===== src/rtl/fetch_queue.sv =====
// Instruction fetch/prefetch stage: issues sequential word fetches, buffers
// in-order responses in a small FIFO and hands {pc, instruction} to decode.
// A redirect flushes the FIFO and drops responses still in flight.
module fetch_queue #(
   parameter logic [31:0] RESET_PC = 32'h0000_0000,
   parameter int unsigned DEPTH    = 4
) (
   input  logic        clock,
   input  logic        reset,
   output logic        mem_req_valid,
   input  logic        mem_req_ready,
   output logic [31:0] mem_req_addr,
   input  logic        mem_resp_valid,
   input  logic [31:0] mem_resp_data,
   output logic        inst_valid,
   input  logic        inst_ready,
   output logic [31:0] inst_data,
   output logic [31:0] inst_pc,
   input  logic        redirect_valid,
   input  logic [31:0] redirect_pc
);

   localparam int unsigned AW = $clog2(DEPTH);
   localparam int unsigned CW = $clog2(DEPTH) + 1;
   localparam logic [CW:0] DEPTH_C = (CW+1)'(DEPTH);

   logic [31:0]   fetch_pc;
   logic [31:0]   resp_pc;
   logic [CW-1:0] count;
   logic [CW-1:0] outstanding;
   logic [CW-1:0] discard;
   logic [AW-1:0] rd_ptr;
   logic [AW-1:0] wr_ptr;
   logic [31:0]   data_mem [DEPTH];
   logic [31:0]   pc_mem   [DEPTH];

   logic          req_fire;
   logic          push;
   logic          pop;
   logic [CW:0]   occupancy;
   logic [31:0]   redirect_target;

   // Request gating, handshakes and head-of-queue presentation
   always_comb begin
      occupancy       = {1'b0, count} + {1'b0, outstanding};
      redirect_target = redirect_pc & ~32'h0000_0003;
      mem_req_valid   = !reset && !redirect_valid && (occupancy < DEPTH_C);
      mem_req_addr    = fetch_pc;
      req_fire        = mem_req_valid && mem_req_ready;
      inst_valid      = (count != '0);
      inst_data       = data_mem[rd_ptr];
      inst_pc         = pc_mem[rd_ptr];
      // In-flight entries issued before a redirect are counted off by discard
      push            = mem_resp_valid && !redirect_valid && (discard == '0);
      pop             = inst_valid && inst_ready && !redirect_valid;
   end

   // Fetch pointer, in-flight bookkeeping and FIFO storage
   always_ff @(posedge clock) begin
      if (reset) begin
         fetch_pc    <= RESET_PC;
         resp_pc     <= RESET_PC;
         count       <= '0;
         outstanding <= '0;
         discard     <= '0;
         rd_ptr      <= '0;
         wr_ptr      <= '0;
         for (int i = 0; i < int'(DEPTH); i++) begin
            data_mem[i] <= '0;
            pc_mem[i]   <= '0;
         end
      end else if (redirect_valid) begin
         fetch_pc    <= redirect_target;
         resp_pc     <= redirect_target;
         count       <= '0;
         rd_ptr      <= wr_ptr;
         // A response landing this cycle is dropped and retires one in-flight slot
         outstanding <= outstanding - CW'(mem_resp_valid);
         discard     <= outstanding - CW'(mem_resp_valid);
      end else begin
         if (req_fire) begin
            fetch_pc <= fetch_pc + 32'd4;
         end
         outstanding <= outstanding + CW'(req_fire) - CW'(mem_resp_valid);
         if (mem_resp_valid && (discard != '0)) begin
            discard <= discard - CW'(1);
         end
         if (push) begin
            data_mem[wr_ptr] <= mem_resp_data;
            pc_mem[wr_ptr]   <= resp_pc;
            wr_ptr           <= wr_ptr + AW'(1);
            resp_pc          <= resp_pc + 32'd4;
         end
         if (pop) begin
            rd_ptr <= rd_ptr + AW'(1);
         end
         count <= count + CW'(push) - CW'(pop);
      end
   end

   // Memory must only answer fetches that were actually issued
   resp_has_owner: assert property (@(posedge clock) disable iff (reset)
      mem_resp_valid |-> (outstanding != '0));

   // Entries marked for dropping are always a subset of those in flight
   discard_bounded: assert property (@(posedge clock) disable iff (reset)
      discard <= outstanding);

endmodule


===== config.mk =====
export PLATFORM = ihp-sg13g2
export DESIGN_NAME = fetch_queue
export DESIGN_NICKNAME = d
export VERILOG_FILES = /design/src/rtl/fetch_queue.sv
export SDC_FILE = /design/constraint.sdc
export NUM_CORES = 1
export LEC_CHECK = 0
export ABC_AREA = 1
export BUFFER_PORTS_ARGS = -buffer_cell sg13g2_buf_2
export CORE_UTILIZATION = 53
export CTS_CLUSTER_DIAMETER = 40
export DETAILED_ROUTE_END_ITERATION = 10
export PLACE_DENSITY = 0.75
export SETUP_SLACK_MARGIN = 0.1
export SLEW_MARGIN = 20
export SYNTH_ARGS = -nofsm -noshare
export SYNTH_HDL_FRONTEND = slang
export SYNTH_SLANG_ARGS = --single-unit

===== constraint.sdc =====
create_clock -name clock -period 2.25 [get_ports clock]
set_clock_uncertainty 0.15 [all_clocks]
set_input_delay 0.1125 -clock clock [delete_from_list [all_inputs] [get_ports clock]]
set_output_delay 0.1125 -clock clock [all_outputs]
set_load 0.01 [all_outputs]

* Word-level counts from Yosys, hierarchy flattened
Memory sizes are Yosys's and may differ from the RTL's. A register that Yosys moved wholly into a read port is not among the register bits.
Cells that the tools add are included.
** Storage, ports and cells
- Logic and storage cells :: 70
- Memory bits (writable) :: 256
- Output and inout bits :: 98
- Memories :: 2
- Input bits :: 70
- Register bits after elaboration :: 77
** Memory list
- data_mem :: depth 4, width 32, read ports 1, clocked after memory_dff 1, write ports 4, line 34 : logic [31:0] data_mem [DEPTH];
- pc_mem :: depth 4, width 32, read ports 1, clocked after memory_dff 1, write ports 4, line 35 : logic [31:0] pc_mem [DEPTH];
** Cells by class
- Add/sub/neg operators :: 11
- Reductions and logical operators :: 21
- Multiplexer cells :: 25
- Bitwise gates (word level) :: 1
- Order comparisons :: 1
** Operators by type and width (number)
- 2-to-1 mux 32 bit :: 6
- adder 32 x 3 -> 32 bit (second input constant) :: 2
- OR reduction 32 bit :: 2
- 2-to-1 mux 2 bit :: 8
- 2-to-1 mux 3 bit :: 3
- subtractor 3 x 1 -> 3 bit :: 3
- logical AND 1 bit :: 8
- 2-to-1 mux 1 bit :: 8
- nonzero test 2 bit :: 4
- adder 3 x 1 -> 3 bit :: 2
- nonzero test 3 bit :: 2
- adder 2 x 1 -> 2 bit (second input constant) :: 2
- adder 3 x 3 -> 4 bit :: 1
- less-than comparator 4 x 3 -> 1 bit (second input constant) :: 1
- logical NOT 3 bit :: 1
- subtractor 3 x 1 -> 3 bit (second input constant) :: 1
- logical NOT 1 bit :: 2
- AND reduction 2 bit :: 1
- OR reduction 2 bit :: 1
- NOT 1 bit :: 1

* Depth between registers and ports, before layout
- Word-level depth :: 9
- Depth in mapped cells :: 18

* Least setup slack after synthesis
Ideal clock, no wire load.
- Path type :: reg-to-reg
- Start :: reg fetch_pc[2] (netlist: mem_req_addr[2])
- End :: reg fetch_pc[30] (netlist: mem_req_addr[30])
- Period minus slack after synthesis :: 2.519 ns
- Slack :: -0.269 ns
- Stages on the path, launching flop included :: 15
- Data arrival time :: 2.244 ns
- Buffers on the path :: 0
- Setup time :: 0.124 ns
- Path through :: dfrbpq_1 > nand3_1 > nor3_2 > nand4_1 > nor3_2 > nand4_1 > nor3_2 > nand4_1 > nor3_2 > nand4_1 > nor3_2 > nand3_1 > nand2b_2 > nand3_1 > a21oi_2
** Between the ends
- Word-level cells in the longest chain between the ends :: 3
** Ends and longest elaborated chain
- start: declaration :: line 27 : logic [31:0] fetch_pc;
- start signal: assignment :: line 73 : fetch_pc <= redirect_target;
- start signal: assignment :: line 82 : fetch_pc <= fetch_pc + 32'd4;
- adder 32 x 3 -> 32 bit :: line 82
- 2-to-1 mux 32 bit :: line 81 : if (req_fire) begin
- 2-to-1 mux 32 bit :: line 72 : end else if (redirect_valid) begin
Every way passes these cells. The select of a mux whose other input is x is not followed.
A chain may end at the register's enable or synchronous reset.

* Worst setup path in the final report
- Start :: reg fetch_pc[3] (netlist: mem_req_addr[3])
- End :: reg fetch_pc[30] (netlist: mem_req_addr[30])
The elaborated chain is that of the path after synthesis.

==> impl_metrics.yaml <==
pwr:
  vdd_ir_drop_max_mv: 26.0
  p_sw_mw: 3.24
  p_sw_share_pct: 17.4
  report.power.total_mw: 18.6
  combPwrFrac_pct: 5.2
  leakage_nw: 1180
  power_frac_clock_pct: 51.2
  power_frac_seq_pct: 43.5
  powerDensity_nw_per_um2: 466
  p_int_mw: 15.3
job:
  cap_viol_max_count: 0
cts:
  clk_pin_slew_ps: 20
  clk-insertion-delay-late_ps: 400
  numCtsBuffers: 83
  cts_root_buf: "buf_8"
  cts_buffer_depth: 3
  cts_num_sinks: 323
  cts_tree: "done"
  htreeDepth: 4
route:
  wire_per_inst_um: 24.1
  maxUsedRoutingLayer: "Metal4"
  drt-metal2-wl_um: 34400
  wl_metal4_um: 2800
  firstDrtPassIters: 5
  drc_errors: 0
  drt_iter0_markers: 1011
  vias_per_cell: 5.67
  drt_wl_total_um: 65500
  num_vias: 15418
  ant_nets: 0
  metal3_length_um: 28400
hold_path:
  holdPathEnd: "data_mem[2][19]"
  hold_start: "mem_resp_data[19]"
  hp-class: "input pin to flip-flop"
  hold_depth: 4
sta:
  worst_slew_pin_slew_ps: 365
  setup_violations: 9
  hold_viol_final: 0
  drv_fanout: 1
  hold_slack_ps: 134
  relSlewSlack_pct: 85.4
  max_freq_mhz: 423
  finalCritPeriodShare_pct: 105
  rsz0062_at_grt: "yes"
  slew_violations: 0
  finalCriticalPeriod_ps: 2360
  worst_slack_ps: -113
setup_path:
  worstRegToRegCells: 15
  reg2reg_to: "mem_req_addr[30]"
  arrival_ps: 2480
  r2r_start: "mem_req_addr[3]"
  crit_path_start_kind: "flip-flop"
  crit_path_start: "mem_req_addr[3]"
  r2r_slack_ps: -110
  cp_max_fo: 4
  worstSetupPathType: "flip-flop to flip-flop"
  cp_data_required_time_ps: 2370
  end_kind: "flip-flop"
finish:
  antenna_cells: 0
  nFillCells: 2283
  final_nets: 2732
  fin_area_um2: 39800
  area_delta_synth_final_pct: 38.8
  drive_gt1_share_pct: 13.2
floorplanning:
  coreArea_um2: 53600
  start_util_pct: 53.5
  fp.dieW_um: 268
  n_tap_cell: 0
  die-area_um2: 71600
  num_io_pins: 168
  num_rows: 61
  fp.dieH_um: 268
synthesis:
  yosys_most_used_dff: "dfrbpq_1"
  yosys.cell_types.count: 31
  synthTopCellsByArea: "dfrbpq_1, nand2_1, a21oi_1"
  synthCells: 1892
  yosysWarnings: 1
  synth-seq-cells: 323
  synth_common_cells: "nand2_1, dfrbpq_1, a21oi_1"
  ys_seq_area_share_pct: 55.2
  syn_area_um2: 28700
  synth_most_common_cell: "nand2_1"
  syn-mean-instance-area_um2: 15.2
  yosysTopAreaCell: "dfrbpq_1"
  yosys.area.top_type_share_pct: 55.2
outcome:
  failed_checks: "max-fanout violations, negative setup slack"
  outcome: "complete, but fails checks"
placed_design:
  preCtsSetupSlack_ps: -66.9
  dp_hpwl_um: 47000
  routabilityCongestion: 0.554
  placed_area_um2: 33300
  port_buffers: 161
global_routing:
  grt_usage_pct: 11.8
  grt_max_degree: 17
  grt-ovfl-total: 0
  grt_pass1_wl_um: 102000
  grt_pass1_vias: 15400
  antenna_found_initial: 0
cell families (layout without fill, tap and decap cells):
logic type / after synthesis / count (layout) / synth area share (%)
other cells: 2 / 327 / 0.0506
flops: 323 / 323 / 55.2
buf+inv: 312 / 816 / 6.82
xor+xnor: 16 / 16 / 0.810
compound gates: 602 / 602 / 19.8
simple gates: 637 / 637 / 17.3
per-stage QoR:
step           utilization [%]  TNS (ps)  std cells
6_report                  74.3      -485       2721
5_1_grt                   74.3     -2750       2721
4_1_cts                   74.1     -83.9       2707
3_5_place_dp              62.2     -67.1       2477
3_3_place_gp              62.2         0       2477
2_1_floorplan                -     -2010       2217
flip-flops by register name, summed over array words and instances, names as in the netlist, named ones only:
signal,count
wr_ptr,2
pc_mem,120
count,3
data_mem,128
mem_req_addr,30
discard,3
resp_pc,30
rd_ptr,2
outstanding,3
worst max path at each step:
stage,depth (start not counted),slack (ps),endpoint
2_1_floorplan,14,-250,mem_req_addr[30]
3_3_place_gp,14,40,mem_req_addr[30]
3_5_place_dp,14,-70,mem_req_addr[30]
4_1_cts,16,-30,mem_req_addr[31]
5_1_grt,18,-280,resp_pc[28]
6_report,15,-110,mem_req_addr[30]
layout make-up:
class	instances	area, um^2	area share [%]
sequential	323	15800	39.8
multi-input combinational	1255	10900	27.4
clock inverter	30	210	0.529
timing repair buffer	491	4590	11.5
tie	327	2370	5.96
inverter	181	992	2.49
clock buffer	114	4890	12.3
metal layers:
layer,up-vias,GRT usage [%]
Metal5,-,0
Metal4,0,0.162
Metal3,449,18.2
Metal2,7129,30.0
Metal1,7840,-
power groups by stage:
stage	sequential, mW	clock (mW)	combinational, mW
3_5_place_dp	8.13	0	0.855
2_1_floorplan	8.11	0	0.506
4_1_cts	8.08	9.51	0.948
5_1_grt	8.09	9.79	1.09
6_report	8.08	9.50	0.972
3_3_place_gp	8.12	0	0.838
cell usage in the layout (no fill, tap or decap), types with 70 or more instances in the layout:
cell,n
inv_1,191
dlygate4sd3_1,70
o21ai_1,229
nor2_1,151
buf_16,101
buf_1,229
nand2_1,370
a22oi_1,106
buf_2,186
tiehi,323
a21oi_1,257
dfrbpq_1,317
critical path, stage by stage (launching register included):
cell and delay [ps]:
dfrbpq_2 180, nand3_1 110, nor3_2 110, nand4_1 180, nor3_2 120, nand4_1 180, nor3_2 130, nand4_1 190
nor3_2 120, nand4_1 160, nor3_2 150, buf_1 120, nand3_1 120, nand2b_2 50, nand3_1 90, a21oi_2 80
timing repair:
action,CTS,global route
gates resized for setup,7,9
pin swaps,7,7
endpoints found under the setup margin,11,20
gates cloned,0,0
setup buffers,16,14
hold buffers,70,0
endpoints found under the hold margin,202,0
Note: power is estimated with default switching activity, not from simulation.
